`config.mk`:
```
export PLATFORM = ihp-sg13g2
export DESIGN_NAME = dmem_port_arbiter_flat
export DESIGN_NICKNAME = d
export VERILOG_FILES = /design/src/rtl/dmem_port_arbiter_if.sv /design/src/rtl/dmem_port_arbiter.sv /design/src/flat_wrapper.sv
export SDC_FILE = /design/constraint.sdc
export NUM_CORES = 1
export LEC_CHECK = 0
export BUFFER_PORTS_ARGS = -buffer_cell sg13g2_buf_2
export CAP_MARGIN = 5
export CORE_MARGIN = 25
export CORE_UTILIZATION = 49
export DETAILED_ROUTE_END_ITERATION = 12
export PLACE_DENSITY = 0.88
export SLEW_MARGIN = 20
export SYNTH_ARGS = -nofsm -noshare
export SYNTH_HDL_FRONTEND = slang
export SYNTH_SLANG_ARGS = --single-unit
```
`constraint.sdc`:
```
create_clock -name clk -period 2.1 [get_ports clk]
set_clock_uncertainty 0.1 [all_clocks]
set_input_delay 0.42 -clock clk [delete_from_list [all_inputs] [get_ports clk]]
set_output_delay 0.42 -clock clk [all_outputs]
set_load 0.02 [all_outputs]
```
`src/rtl/dmem_port_arbiter_if.sv`:
```
// dmem_port_arbiter_if: request/response bundle for one data-memory requester port
interface dmem_port_arbiter_if #(
   parameter int ADDR_W = 32,
   parameter int DATA_W = 32
);
   logic              req;
   logic              we;
   logic [ADDR_W-1:0] addr;
   logic [DATA_W-1:0] wdata;
   logic              ready;
   logic              rsp_valid;
   logic [DATA_W-1:0] rdata;
   logic              err;
   modport master (output req, we, addr, wdata, input ready, rsp_valid, rdata, err);
   modport slave  (input req, we, addr, wdata, output ready, rsp_valid, rdata, err);
endinterface

```
`src/rtl/dmem_port_arbiter.sv`:
```
// dmem_port_arbiter: two-port arbiter/sequencer for the data memory; DMEM_ARB_RR_EN selects round-robin instead of fixed port0 priority
module dmem_port_arbiter #(
   parameter int ADDR_W    = 32,
   parameter int DATA_W    = 32,
   parameter int MEM_BYTES = 2048
) (
   input  logic                clk,
   input  logic                rst,
   dmem_port_arbiter_if.slave  p0,
   dmem_port_arbiter_if.slave  p1,
   output logic                MemWrite,
   output logic                MemRead,
   output logic [ADDR_W-1:0]   dmem_address,
   output logic [DATA_W-1:0]   write_data_mem,
   input  logic [DATA_W-1:0]   read_data,
   output logic                busy
);
   localparam logic [ADDR_W-1:0] last_word = ADDR_W'(MEM_BYTES - 4);
   typedef enum logic [1:0] {IDLE, ISSUE, RESP} state_t;
   state_t            state;
   logic              we_q, err_q, port_q, mw_q, mr_q, rsp0, rsp1, err0, err1;
   logic              sel, acc, sel_we, sel_err;
   logic [ADDR_W-1:0] sel_addr;
`ifdef DMEM_ARB_RR_EN
   logic              rr_p1;
   assign sel = p1.req & (~p0.req | rr_p1);
`else
   assign sel = p1.req & ~p0.req;
`endif
   assign acc      = (state == IDLE) & (p0.req | p1.req) & ~rst;
   assign sel_we   = sel ? p1.we : p0.we;
   assign sel_addr = sel ? p1.addr : p0.addr;
   assign sel_err  = sel_addr > last_word;
   assign p0.ready = acc & ~sel;
   assign p1.ready = acc & sel;
   // a reset landing in ISSUE must keep the pending strobe away from the memory
   assign MemWrite = mw_q & ~rst;
   assign MemRead  = mr_q & ~rst;
   assign busy     = state != IDLE;
   assign p0.rsp_valid = rsp0;
   assign p1.rsp_valid = rsp1;
   assign p0.err   = err0;
   assign p1.err   = err1;
   assign p0.rdata = (rsp0 & ~we_q & ~err_q) ? read_data : '0;
   assign p1.rdata = (rsp1 & ~we_q & ~err_q) ? read_data : '0;
   always_ff @(posedge clk) begin
      if (rst) begin
         state <= IDLE;
         {we_q, err_q, port_q, mw_q, mr_q, rsp0, rsp1, err0, err1} <= '0;
         dmem_address   <= '0;
         write_data_mem <= '0;
`ifdef DMEM_ARB_RR_EN
         rr_p1 <= 1'b0;
`endif
      end else begin
         unique case (state)
            IDLE: if (acc) begin
               state          <= ISSUE;
               we_q           <= sel_we;
               err_q          <= sel_err;
               port_q         <= sel;
               mw_q           <= sel_we & ~sel_err;
               mr_q           <= ~sel_we & ~sel_err;
               dmem_address   <= sel_addr;
               write_data_mem <= sel ? p1.wdata : p0.wdata;
`ifdef DMEM_ARB_RR_EN
               rr_p1          <= ~sel;
`endif
            end
            ISSUE: begin
               state <= RESP;
               mw_q  <= 1'b0;
               mr_q  <= 1'b0;
               rsp0  <= ~port_q;
               rsp1  <= port_q;
               err0  <= ~port_q & err_q;
               err1  <= port_q & err_q;
            end
            default: begin
               state <= IDLE;
               {rsp0, rsp1, err0, err1} <= '0;
            end
         endcase
      end
   end
endmodule

```
`src/flat_wrapper.sv`:
```
// flat-port wrapper written by rule: the top's interface ports become plain ports
module dmem_port_arbiter_flat 
#(
   parameter int ADDR_W    = 32,
   parameter int DATA_W    = 32,
   parameter int MEM_BYTES = 2048
)
  (clk, rst, MemWrite, MemRead, dmem_address, write_data_mem, read_data, busy, p0_req, p0_we, p0_addr, p0_wdata, p0_ready, p0_rsp_valid, p0_rdata, p0_err, p1_req, p1_we, p1_addr, p1_wdata, p1_ready, p1_rsp_valid, p1_rdata, p1_err);
  dmem_port_arbiter_if #(.ADDR_W(ADDR_W), .DATA_W(DATA_W)) p0_i ();
  dmem_port_arbiter_if #(.ADDR_W(ADDR_W), .DATA_W(DATA_W)) p1_i ();
  input  logic clk;
  input  logic rst;
  output logic MemWrite;
  output logic MemRead;
  output logic [ADDR_W-1:0] dmem_address;
  output logic [DATA_W-1:0] write_data_mem;
  input  logic [DATA_W-1:0] read_data;
  output logic busy;
  input wire logic [$bits(p0_i.req)-1:0] p0_req;
  input wire logic [$bits(p0_i.we)-1:0] p0_we;
  input wire logic [$bits(p0_i.addr)-1:0] p0_addr;
  input wire logic [$bits(p0_i.wdata)-1:0] p0_wdata;
  output wire logic [$bits(p0_i.ready)-1:0] p0_ready;
  output wire logic [$bits(p0_i.rsp_valid)-1:0] p0_rsp_valid;
  output wire logic [$bits(p0_i.rdata)-1:0] p0_rdata;
  output wire logic [$bits(p0_i.err)-1:0] p0_err;
  input wire logic [$bits(p1_i.req)-1:0] p1_req;
  input wire logic [$bits(p1_i.we)-1:0] p1_we;
  input wire logic [$bits(p1_i.addr)-1:0] p1_addr;
  input wire logic [$bits(p1_i.wdata)-1:0] p1_wdata;
  output wire logic [$bits(p1_i.ready)-1:0] p1_ready;
  output wire logic [$bits(p1_i.rsp_valid)-1:0] p1_rsp_valid;
  output wire logic [$bits(p1_i.rdata)-1:0] p1_rdata;
  output wire logic [$bits(p1_i.err)-1:0] p1_err;
  assign p0_i.req = p0_req;
  assign p0_i.we = p0_we;
  assign p0_i.addr = p0_addr;
  assign p0_i.wdata = p0_wdata;
  assign p0_ready = p0_i.ready;
  assign p0_rsp_valid = p0_i.rsp_valid;
  assign p0_rdata = p0_i.rdata;
  assign p0_err = p0_i.err;
  assign p1_i.req = p1_req;
  assign p1_i.we = p1_we;
  assign p1_i.addr = p1_addr;
  assign p1_i.wdata = p1_wdata;
  assign p1_ready = p1_i.ready;
  assign p1_rsp_valid = p1_i.rsp_valid;
  assign p1_rdata = p1_i.rdata;
  assign p1_err = p1_i.err;
  dmem_port_arbiter #(.ADDR_W(ADDR_W), .DATA_W(DATA_W), .MEM_BYTES(MEM_BYTES)) u_core (.clk(clk), .rst(rst), .p0(p0_i), .p1(p1_i), .MemWrite(MemWrite), .MemRead(MemRead), .dmem_address(dmem_address), .write_data_mem(write_data_mem), .read_data(read_data), .busy(busy));
endmodule
```
==> results by stage, run 1 <==
Min path:
- The startpoint of the tightest hold check path is u_core.p1.err.
- The worst min-delay path category is reg2reg.
- The worst-case hold path end point is u_core.p1.err.
- The hold path depth is 2.

Clock network:
- In this run the deepest clock path goes through 2 buffers.
- The clock transition time at the flip-flop clock pins of the worst setup and hold paths is 0.03 ns.
- The total of hold buffers inserted after clock tree synthesis is 0.
- Post-CTS timing repair inserted 0 buffers for setup.
- The CTS tree is done.
- The number of gates resized after CTS was 0.
- The tree is rooted in a sg13g2_buf_4.
- The deepest level of the CTS H-tree is 4.
- The TritonCTS sink count is 75.
- The clock reaches the later pin of the worst-skew pair after 0.33 ns.
- Counting the buffers created by CTS gives 17.

Yosys:
- Sorting the synthesized cells by area gives the leading types as sg13g2_dfrbpq_1, sg13g2_mux2_1, sg13g2_nor2_1.
- For this run, the number of Yosys warnings is 1.
- The post-synthesis xor/xnor area fraction is 0.
- The number of distinct standard cells referenced by the synthesized netlist is 25.
- After synthesis the netlist holds a flip-flop and latch count of 75.
- The area of the mapped netlist is 8060 um^2.
- The biggest area contributor in the post-synthesis netlist is sg13g2_dfrbpq_1.
- The post-synthesis mux area share is 0.149.
- The share of synthesized area occupied by flip-flops and latches is 0.456.
- The share of synthesized area in the top cell type comes to 0.456.
- The post-synthesis cell count is 510.
- After synthesis, the largest family of logic cells by area is simple AND/OR/NAND/NOR gates.
- The mean post-synth cell area is 15.8 um^2.
- Of the total synthesized cell area, the portion taken by AND, OR, NAND and NOR gates is 0.332.
- The share of the synthesized area in compound gates (AO/OA/AOI/OAI) is 0.0128.

Placed design:
- The setup slack at placement is 0.273 ns.
- The sum of net half-perimeters after detailed placement is 23.5 mm.
- In this run the tool buffered the top-level ports with 302 buffer cells.
- In this run the cell area measured after placement is 11300 um^2.
- Routability-driven placement finished with a final weighted congestion of 0.666.

Detailed routing:
- The final route contains 4912 vias.
- The count of nets left with antenna violations once routing finished came out at 0.
- After the first detailed-routing iteration, the DRC count stood at 268.
- Dividing the detail-routed wire length by the instance count gives 29.2 um.
- For this run, the detailed router's first-pass iteration total came to 6.
- After detailed routing, the number of vias per cell comes to 5.33.
- In the routed design, unresolved DRC markers number 0.
- The total detailed-routing wirelength is 26.9 mm.

Power:
- The total design power is 3.86 mW.
- The power per cell area is 328 nW/um^2.
- The peak supply drop is 4.51 mV.
- The analysis attributes to cell leakage a power of 342 nW.

Floorplanning:
- Measured along the y axis, the die boundary spans 178 um.
- The die is 178 um wide.
- The tap cell count is 0.
- The die area is 31800 um^2.
- In this run the count of I/O pins placed on the die edge is 303.
- For this configuration, the core starts out at a cell density of 0.506.
- The total number of placement rows is 33.
- After floorplanning, the core was sized to cover 15900 um^2.

Layout:
- Summing all flip-flop and latch instances after layout gives 3670 um^2.
- 0 antenna diodes ended up in the layout.
- The area growth from synthesis to layout is 45.9%.
- The leading cell type in the layout, fill and taps excluded is sg13g2_buf_2.
- Of the cells placed in the final design, the portion with a size suffix greater than 1 is 0.348.
- In the layout the commonest cells are sg13g2_buf_2, sg13g2_nor2_1, sg13g2_dfrbpq_1, sg13g2_tiehi, sg13g2_nor3_1.
- The net count of the finished layout is 1085.
- Summing all non-filler instances in the final layout gives an area of 11800 um^2.
- At the end of the flow the core is filled with cells to 0.738.
- Fill cells in the final layout number 737.
- The multi-input combinational cells in the finished layout cover a total of 3980 um^2.

Critical path:
- The delay of the slowest cell on the worst path is 0.20 ns.
- The cell at the slowest stage of the critical path is sg13g2_dfrbpq_1.
- Walking the worst path, the cells encountered are nor2_1, and2_1, buf_1, buf_1, and2_1, buf_2.
- The worst register-to-register path ends at u_core.dmem_address[4].
- For the worst setup path, the data required time is 1.58 ns.
- The critical path is of the reg2out type.
- The number of buffer and inverter instances along the worst setup path is 3.
- The worst setup path is launched from a flop.
- Counting cells, the worst reg-to-reg path comes to 7.
- The arrival time at the worst endpoint is 1.37 ns.
- The worst register-to-register path begins at u_core.state[1].
- The critical path endpoint category is an output pin.
- The kind of cell adding the most delay to the critical path is buffers and inverters.
- The largest driver fanout on the critical path is 8.
- The setup slack of the worst register-to-register path is 0.66 ns.

Global routing:
- The first-pass GRT wire length is 37.9 mm.
- The initial antenna violation count is 0.
- Entering global routing, the biggest net connects 17 pins.
- The remaining global-route overflow is 0.
- The via count of the first global-routing pass was 4928.
- The global-route usage over all layers is 0.110.

Timing:
- Setup violations remaining at the end of the flow were counted as 0.
- The worst path meets setup with 0.213 ns of slack.
- Dividing the final minimum period by the clock period gives 0.898.
- Setup total negative slack on the finished layout was measured at 0 ns.
- The worst path needs 1.89 ns of the cycle, external delays included.
- The number of max-fanout violations in the final report is 1.
- The fmax is 0.530 GHz.
- The measured slew at the worst slew-check pin is 0.284 ns.
- Setup repair after global routing left no endpoint under its margin.
- The worst pin sits at a relative slew slack of 0.887.
- The number of slew-limit violations in the final report came to 0.
- The final hold violation count is 0.

Job:
- Max-cap violations in this run came to 0.

Status:
- The flow ran to the end, but the final reports show violations.
- The final reports fail on max-fanout violations.
layer usage:
metal / vias up / routed length (um) / part of all wire / GRT usage
Metal5: - / 0 / 0 / 0
Metal4: 0 / 841 / 0.031 / 0.00287
Metal1: 2517 / - / - / -
Metal2: 2256 / 14200 / 0.53 / 0.283
Metal3: 139 / 11900 / 0.44 / 0.169
worst max path at each step:
stage                  from                         to  slack, ns  cells past startpoint
2_1_floorplan           rst                   p0_ready       0.53                      4
3_3_place_gp         p1_req  u_core.write_data_mem[26]       0.37                      7
3_5_place_dp         p1_req    u_core.dmem_address[14]       0.27                      7
4_1_cts        u_core.err_q               p0_rdata[25]       0.20                      6
5_1_grt        u_core.err_q               p0_rdata[26]       0.06                      6
6_report       u_core.err_q               p0_rdata[25]       0.21                      6
worst register-to-register path, stage by stage, from the launching register on:
cell,delay [ns]
sg13g2_dfrbpq_1,0.20
sg13g2_or2_1,0.11
sg13g2_or2_1,0.15
sg13g2_buf_1,0.17
sg13g2_buf_1,0.20
sg13g2_buf_1,0.20
sg13g2_nor2_1,0.07
sg13g2_nor3_1,0.10
synth_stat cells, drive strengths merged:
library cell and number:
buf 41, or3 3, mux2 66, or2 3, nor3 72, nor4 9, nand4 6, nor2b 5
nand2b 4, nor2 138, nand3 1, o21ai 3, and3 2, nand3b 2, dfrbpq 75, tiehi 1
a21oi 6, or4 2, a22oi 2, nand2 3, and2 66
report_power, final:
part / total [mW] / switching, mW / internal, mW
combinational: 0.747 / 0.418 / 0.329
sequential: 2.16 / 0.0490 / 2.11
clock: 0.958 / 0.378 / 0.580
flip-flops by register name, summed over array words and instances, names as in the netlist:
name / flops
u_core.port_q: 1
u_core.state: 2
u_core.p0.rsp_valid: 1
u_core.err_q: 1
u_core.mw_q: 1
u_core.we_q: 1
u_core.mr_q: 1
u_core.write_data_mem: 32
u_core.p1.err: 1
u_core.p0.err: 1
u_core.dmem_address: 32
u_core.p1.rsp_valid: 1
metrics by stage:
step,hold slack (ns),instances
after CTS,0.204,922
after detailed placement,0.194,900
after floorplan,0.191,584
after global placement,0.193,900
after global routing,0.214,922
final,0.199,922
final cells by class:
cell class | count | area share
clock buffers | 17 | 0.0333
clock inverters | 5 | 0.00231
multi-input cells | 393 | 0.338
flip-flops and latches | 75 | 0.313
tie cells | 75 | 0.0463
repair buffers | 357 | 0.267
logic make-up after synthesis:
kind of cell / after synthesis
AO/OA/AOI/OAI: 11
flip-flops: 75
buffers and inverters: 41
multiplexers: 66
AND/OR/NAND/NOR: 316
other: 1
(Power assumes the default switching activity.)
==> run 2, diff against run 1 <==
--- a/config.mk
+++ b/config.mk
@@ -8,9 +8,9 @@
 export BUFFER_PORTS_ARGS = -buffer_cell sg13g2_buf_2
 export CAP_MARGIN = 5
 export CORE_MARGIN = 25
-export CORE_UTILIZATION = 49
+export CORE_UTILIZATION = 45
 export DETAILED_ROUTE_END_ITERATION = 12
-export PLACE_DENSITY = 0.88
+export PLACE_DENSITY = 0.81
 export SLEW_MARGIN = 20
 export SYNTH_ARGS = -nofsm -noshare
 export SYNTH_HDL_FRONTEND = slang
==> run 2 against run 1 <==
Net effect:
- the flow still finishes with violations (max-fanout violations)
- count of clock-buffer cells in the layout is the same
- critical path type unchanged
- sequential power about the same
- clock power hardly changed
- combinational power up 0.7%
- sequential share of layout area fell by 0.23 points
- global-route usage down 1.0 points
- routed wire length shrank 2.8%
==> results by stage, run 2 (same netlist as run 1, synthesis figures left out) <==
Status:
- The run finished, with violations left.
- The checks that failed: max-fanout violations.

Floorplanning:
- The total number of placement rows is 35 (+6.1%).
- The effective utilization at floorplan was 0.458 (-0.0479).
- The area of the core is 17600 um^2 (+10%).
- The tap cell count is 0 (unchanged).
- The overall die height is 184 um (+3.1%).
- The die area is 33800 um^2 (+6.4%).
- The number of top-level design ports is 303 (unchanged).
- The x dimension of the die was 184 um (+3.1%).

Clock network:
- The total of hold buffers inserted after clock tree synthesis was 0 (unchanged).
- The number of buffers between clock root and the deepest sink was 2 (unchanged).
- Clock tree synthesis selected as its root buffer the cell sg13g2_buf_4.
- The clock latency on the worst-skew pair is 0.33 ns (about the same).
- The clock transition time at the flip-flop clock pins of the worst setup and hold paths was 0.03 ns (about the same).
- The TritonCTS sink count came to 75 (unchanged).
- TritonCTS built the clock tree.
- The total CTS buffers is 17 (unchanged).
- The setup fix buffers added after clock tree synthesis is 0 (unchanged).
- The total of cells resized after clock tree synthesis is 0 (unchanged).
- The deepest level of the CTS H-tree was 4 (unchanged).

Placed design:
- The number of placed instances with taps included was 903 (+0.33%).
- The setup slack at placement is 0.140 ns (-0.133 ns).
- The sum of net half-perimeters after detailed placement is 22.8 mm (-2.9%).
- The final weighted congestion of routability-driven global placement is 0.660 (-0.83%).
- The number of buffer cells added on primary ports is 302 (unchanged).

Detailed routing:
- The mean number of vias per cell was 5.16 (-3.1%).
- The antenna violation net count after detailed routing was 0 (unchanged).
- The total number of vias is 4776 (-2.8%).
- The highest metal layer carrying signal wires in the routed design is Metal4.
- The routed length on Metal2 is 13.8 mm (-2.6%).
- The wire length per cell after detailed routing is 28.3 um (-3.1%).
- The Metal3 wire length is 11.7 mm (-1.3%).
- The first-iteration detailed-routing DRC count is 301 (+12%).
- The number of remaining DRC errors is 0 (unchanged).
- The routed wire length on Metal4 came to 625 um (-26%).
- The first-pass detailed-route iteration total is 4 (-2).
- The total detailed-routing wirelength is 26.1 mm (-2.8%).

Critical path:
- The arrival time at the worst endpoint is 1.39 ns (+0.02 ns).
- The required time of the critical path is 1.58 ns (about the same).
- STA classifies the critical path endpoint as an output pin.
- The category of the worst setup path launch point is a flop.
- By startpoint and endpoint, the worst setup path is classified as reg2out.
- The largest driver fanout on the critical path is 8 (unchanged).

Layout:
- The top cell types in the final layout, fill and taps aside, are sg13g2_buf_2, sg13g2_nor2_1, sg13g2_dfrbpq_1, sg13g2_tiehi, sg13g2_nor3_1.
- The post-layout net count came to 1088 (+0.28%).
- The number of filler instances in the final layout is 874 (+19%).
- The largest registers in the layout are u_core.dmem_address: 32 flops, u_core.write_data_mem: 32 flops, u_core.state: 2 flops.
- The total area of sequential cells was 3670 um^2 (unchanged).
- The utilization after layout is 0.673 (-0.0649).
- Compared with the post-synthesis result, the final layout area differs by 47.0%.
- The share of post-route cells with drive strength above 1 is 0.357 (+0.00860).
- The multi-input logic area is 3980 um^2 (unchanged).
- The total inserted antenna cells was 0 (unchanged).
- The library cell used most frequently in the layout, excluding fill and tap cells, is sg13g2_buf_2.
- The post-layout instance count excluding filler cells was 925 (+0.33%).

Timing:
- The measured slew at the worst slew-check pin is 0.444 ns (+0.159 ns).
- The final hold violation count was 0 (unchanged).
- Setup repair after global routing left no endpoint under its margin.
- The worst relative slew slack is 0.823 (-0.0635).
- The setup violation total in the final timing report was 0 (unchanged).
- The clock period minus worst slack came to 1.91 ns (+0.0270 ns).
- The fmax is 0.523 GHz (-1.4%).
- The number of max-fanout violations in the final report is 1 (unchanged).
- The number of slew-limit violations in the final report was 0 (unchanged).
- The final total negative setup slack is 0 ns (unchanged).
- The final worst-path cycle share is 0.911 (+0.0128).
- The final setup slack of the worst path was 0.187 ns (-0.0270 ns).

Min path:
- The worst min-delay path category is reg2reg.

Job:
- The number of max-capacitance violations reported came to 0 (unchanged).

Global routing:
- The initial antenna violation count came to 0 (unchanged).
- The first-pass GRT wire length is 37.3 mm (-1.4%).
- The via count of the first global-routing pass is 4919 (-0.18%).
- The global-route usage over all layers came to 0.100 (-0.0101).
- The largest net degree at the start of global routing is 17 (unchanged).
- The remaining global-route overflow is 0 (unchanged).

Power:
- The power per cell area was 327 nW/um^2 (-0.57%).
- The peak supply drop is 4.39 mV (-2.5%).
- The static leakage is 441 nW (+29%).
## run 2: layer usage
metal   vias to the layer above  global-route usage
Metal1                     2519                   -
Metal2                     2152               0.251
Metal3                      105               0.158
Metal4                        0             0.00293
Metal5                        -                   0
## run 2: worst max-delay path, cell delays in order (launching register included)
cell and delay [ns]:
sg13g2_dfrbpq_1 0.20, sg13g2_nor2_1 0.10, sg13g2_and2_1 0.18, sg13g2_buf_1 0.17, sg13g2_buf_1 0.17, sg13g2_and2_1 0.13
sg13g2_buf_2 0.10
## run 2: per-stage QoR
stage / hold WS (ns) / power, mW / instance area, um^2
finish: 0.207 / 3.87 / 11800
global route: 0.223 / 4.03 / 11800
CTS: 0.209 / 3.89 / 11800
detailed placement: 0.197 / 2.92 / 11400
global placement: 0.189 / 2.90 / 11400
floorplan: 0.191 / 2.58 / 8590
## run 2: path summary, 6_finish.rpt
path,startpoint,to,slack (ns),cells past startpoint
hold reg to reg,u_core.p0.err,u_core.p0.err,0.21,2
setup reg to reg,u_core.state[1],u_core.write_data_mem[29],0.66,7
setup / recovery,u_core.err_q,p0_rdata[20],0.19,6
hold / removal,u_core.p0.err,u_core.p0.err,0.21,2
## run 2: area by class of cell
class,instances,share of cell area
timing repair buffer,360,0.273
multi-input combinational,393,0.336
clock buffer,17,0.0331
tie,75,0.0460
sequential,75,0.310
clock inverter,5,0.00230
## run 2: report_power, final
group          internal, mW  switching (mW)  total, mW
clock                 0.580           0.379      0.960
combinational         0.336           0.417      0.752
sequential             2.11          0.0482       2.16
==> run 3, diff against run 2 <==
--- a/config.mk
+++ b/config.mk
@@ -10,7 +10,8 @@
 export CORE_MARGIN = 25
 export CORE_UTILIZATION = 45
 export DETAILED_ROUTE_END_ITERATION = 12
-export PLACE_DENSITY = 0.81
+export GPL_TIMING_DRIVEN = 0
+export PLACE_DENSITY_LB_ADDON = 0.15
 export SLEW_MARGIN = 20
 export SYNTH_ARGS = -nofsm -noshare
 export SYNTH_HDL_FRONTEND = slang
==> run 3 against run 2 <==
Net effect:
- the run still ends with max-fanout violations unresolved
- setup slack worse by 0.065 ns
- die area stayed put
- final cell count is 2.3% higher
- non-clock buffer count is 21 higher
- flip-flop and latch count stayed put
- combinational power is 5.5% higher
- worst hold slack hardly changed
- clock power hardly changed
- register-to-register slack worse by 0.32 ns
- core utilization is 1.4 points higher
- global-route usage is 0.46 points higher
==> results by stage, run 3 (same netlist as run 1, synthesis figures left out) <==
Status:
- The flow ran to the end, but the final reports show violations.
- The checks that failed: max-fanout violations.

Clock network:
- The clock transition time at the flip-flop clock pins of the worst setup and hold paths is 0.03 ns (about the same).
- The clock latency on the worst-skew pair came to 0.33 ns (about the same).
- The total CTS buffers is 17 (unchanged).
- The TritonCTS sink count is 75 (unchanged).
- The deepest level of the CTS H-tree is 4 (unchanged).
- The root buffer cell is sg13g2_buf_4.
- The CTS tree is done.
- The number of buffers between clock root and the deepest sink was 2 (unchanged).

Placed design:
- The number of buffer cells added on primary ports was 301 (-0.33%).
- The final weighted congestion of routability-driven global placement is 0.653 (-1.1%).
- The setup slack at placement is -0.0659 ns (-0.206 ns).
- The sum of net half-perimeters after detailed placement was 23.7 mm (+3.9%).
- The cell area reported after detailed placement is 11600 um^2 (+1.5%).

Global routing:
- The global-route usage over all layers is 0.105 (+0.00464).
- The remaining global-route overflow is 0 (unchanged).
- The largest net degree at the start of global routing came to 17 (unchanged).
- The first-pass GRT wire length is 38.7 mm (+3.6%).
- The via count of the first global-routing pass is 4990 (+1.4%).
- The initial antenna violation count is 0 (unchanged).

Timing:
- The measured slew at the worst slew-check pin is 0.312 ns (-0.131 ns).
- The clock period minus worst slack is 1.98 ns (+0.0651 ns).
- Setup repair after global routing left no endpoint under its margin.
- The final total negative setup slack came to 0 ns (unchanged).
- The final worst-path cycle share was 0.942 (+0.0310).
- The worst relative slew slack was 0.875 (+0.0523).
- The setup violation total in the final timing report is 0 (unchanged).
- The number of max-fanout violations in the final report is 1 (unchanged).
- The final setup slack of the worst path is 0.121 ns (-0.0651 ns).
- The final hold violation count is 0 (unchanged).
- The fmax is 0.505 GHz (-3.3%).
- The number of slew-limit violations in the final report is 0 (unchanged).

Layout:
- The total inserted antenna cells was 0 (unchanged).
- The total area of sequential cells is 3670 um^2 (unchanged).
- The largest registers in the layout are u_core.dmem_address: 32 flops, u_core.write_data_mem: 32 flops, u_core.state: 2 flops.
- The share of post-route cells with drive strength above 1 is 0.366 (+0.00899).
- The leading cell type in the layout, fill and taps excluded is sg13g2_buf_2.
- The number of filler instances in the final layout is 883 (+1.0%).
- The multi-input logic area was 3990 um^2 (+0.36%).
- The final non-filler cell area is 12100 um^2 (+2.1%).
- The area growth from synthesis to layout is 50.1%.
- In the layout the commonest cells are sg13g2_buf_2, sg13g2_nor2_1, sg13g2_dfrbpq_1, sg13g2_tiehi, sg13g2_nor3_1.
- The post-layout net count is 1109 (+1.9%).

Min path:
- The worst min-delay path category is reg2reg.
- The startpoint of the tightest hold check path is u_core.p0.err.

Power:
- The power per cell area is 323 nW/um^2 (-0.99%).
- The static leakage is 424 nW (-3.8%).
- The peak supply drop is 3.21 mV (-27%).

Detailed routing:
- The Metal3 wire length came to 12.3 mm (+4.5%).
- The first-iteration detailed-routing DRC count is 296 (-1.7%).
- The total number of vias was 4936 (+3.4%).
- The mean number of vias per cell is 5.22 (+1.1%).
- The wire length per cell after detailed routing came to 28.7 um (+1.6%).
- The first-pass detailed-route iteration total is 4 (unchanged).
- The number of remaining DRC errors was 0 (unchanged).
- The routed wire length on Metal4 is 676 um (+8.2%).
- The routed length on Metal2 is 14.2 mm (+3.2%).
- The total detailed-routing wirelength was 27.1 mm (+3.9%).
- The antenna violation net count after detailed routing was 0 (unchanged).

Critical path:
- The required time of the critical path is 1.58 ns (about the same).
- The cell at the slowest stage of the critical path is sg13g2_dfrbpq_1.
- The type of the worst setup path is reg2out.
- The arrival time at the worst endpoint came to 1.46 ns (+0.07 ns).
- The timing startpoint of the critical path is u_core.state[0].
- Traced cell by cell, the critical path runs through buf_8, buf_4, or2_1, or2_1, buf_4, buf_4, buf_8, buf_8, nor3_2, buf_2.
- The startpoint of the lowest-slack register-to-register path is u_core.state[0].
- The critical path endpoint category is an output pin.
- The delay of the slowest cell on the worst path is 0.18 ns (-0.02 ns).
- The category of the worst setup path launch point is a flop.
- The largest driver fanout on the critical path came to 8 (unchanged).

Floorplanning:
- The overall die height is 184 um (unchanged).
- The tap cell count is 0 (unchanged).
- The die area is 33800 um^2 (unchanged).
- The x dimension of the die is 184 um (unchanged).
- The total number of placement rows is 35 (unchanged).
- The effective utilization at floorplan is 0.458 (unchanged).
- The number of top-level design ports was 303 (unchanged).
- The area of the core is 17600 um^2 (unchanged).

Job:
- The number of max-capacitance violations reported was 0 (unchanged).
==> run 3: worst max-delay path: cells and delay by family, from the launching register on <==
| family | cells | cell delay, ns |
|---|---|---|
| buffers and inverters | 7 | 0.63 |
| and+or+nand+nor | 3 | 0.31 |
| DFF | 1 | 0.18 |
==> run 3: final cells by class <==
cell class,instances,share of cell area
clock buffers,17,0.0324
plain buffers,41,0.0342
clock inverters,5,0.00225
multi-input cells,393,0.330
repair buffers,340,0.252
flip-flops and latches,75,0.304
tie cells,75,0.0450
==> run 3: per-stage QoR <==
| step | std cells | util | power [mW] | hold WS, ns |
|---|---|---|---|---|
| finish | 946 | 0.687 | 3.91 | 0.207 |
| global route | 946 | 0.687 | 4.08 | 0.223 |
| CTS | 945 | 0.684 | 3.92 | 0.210 |
| detailed placement | 922 | 0.659 | 2.95 | 0.200 |
| global placement | 885 | 0.644 | 2.90 | 0.188 |
| floorplan | 584 | - | 2.58 | 0.191 |
==> run 3: power breakdown <==
part,internal [mW],total [mW],switching [mW]
clock,0.580,0.962,0.382
sequential,2.11,2.15,0.0470
combinational,0.364,0.793,0.429
total,3.05,3.91,0.857
==> run 3: final timing paths <==
path,slack [ns],depth (start not counted),endpoint
min,0.21,2,u_core.p0.err
max,0.12,10,p1_ready
min reg2reg,0.21,2,u_core.p0.err
max reg2reg,0.34,12,u_core.dmem_address[20]
==> run 3: routing by layer <==
layer	track usage	part of all wire	vias up
Metal5	0	0	-
Metal3	0.163	0.45	116
Metal1	-	-	2562
Metal2	0.269	0.52	2258
Metal4	0	0.025	0
==> run 3: timing repair <==
action,in CTS,in global routing
gates cloned,0,0
setup buffers,1,1
pin swaps,1,1
resized for setup,6,7
hold buffers,0,0
setup endpoints to repair,2,2
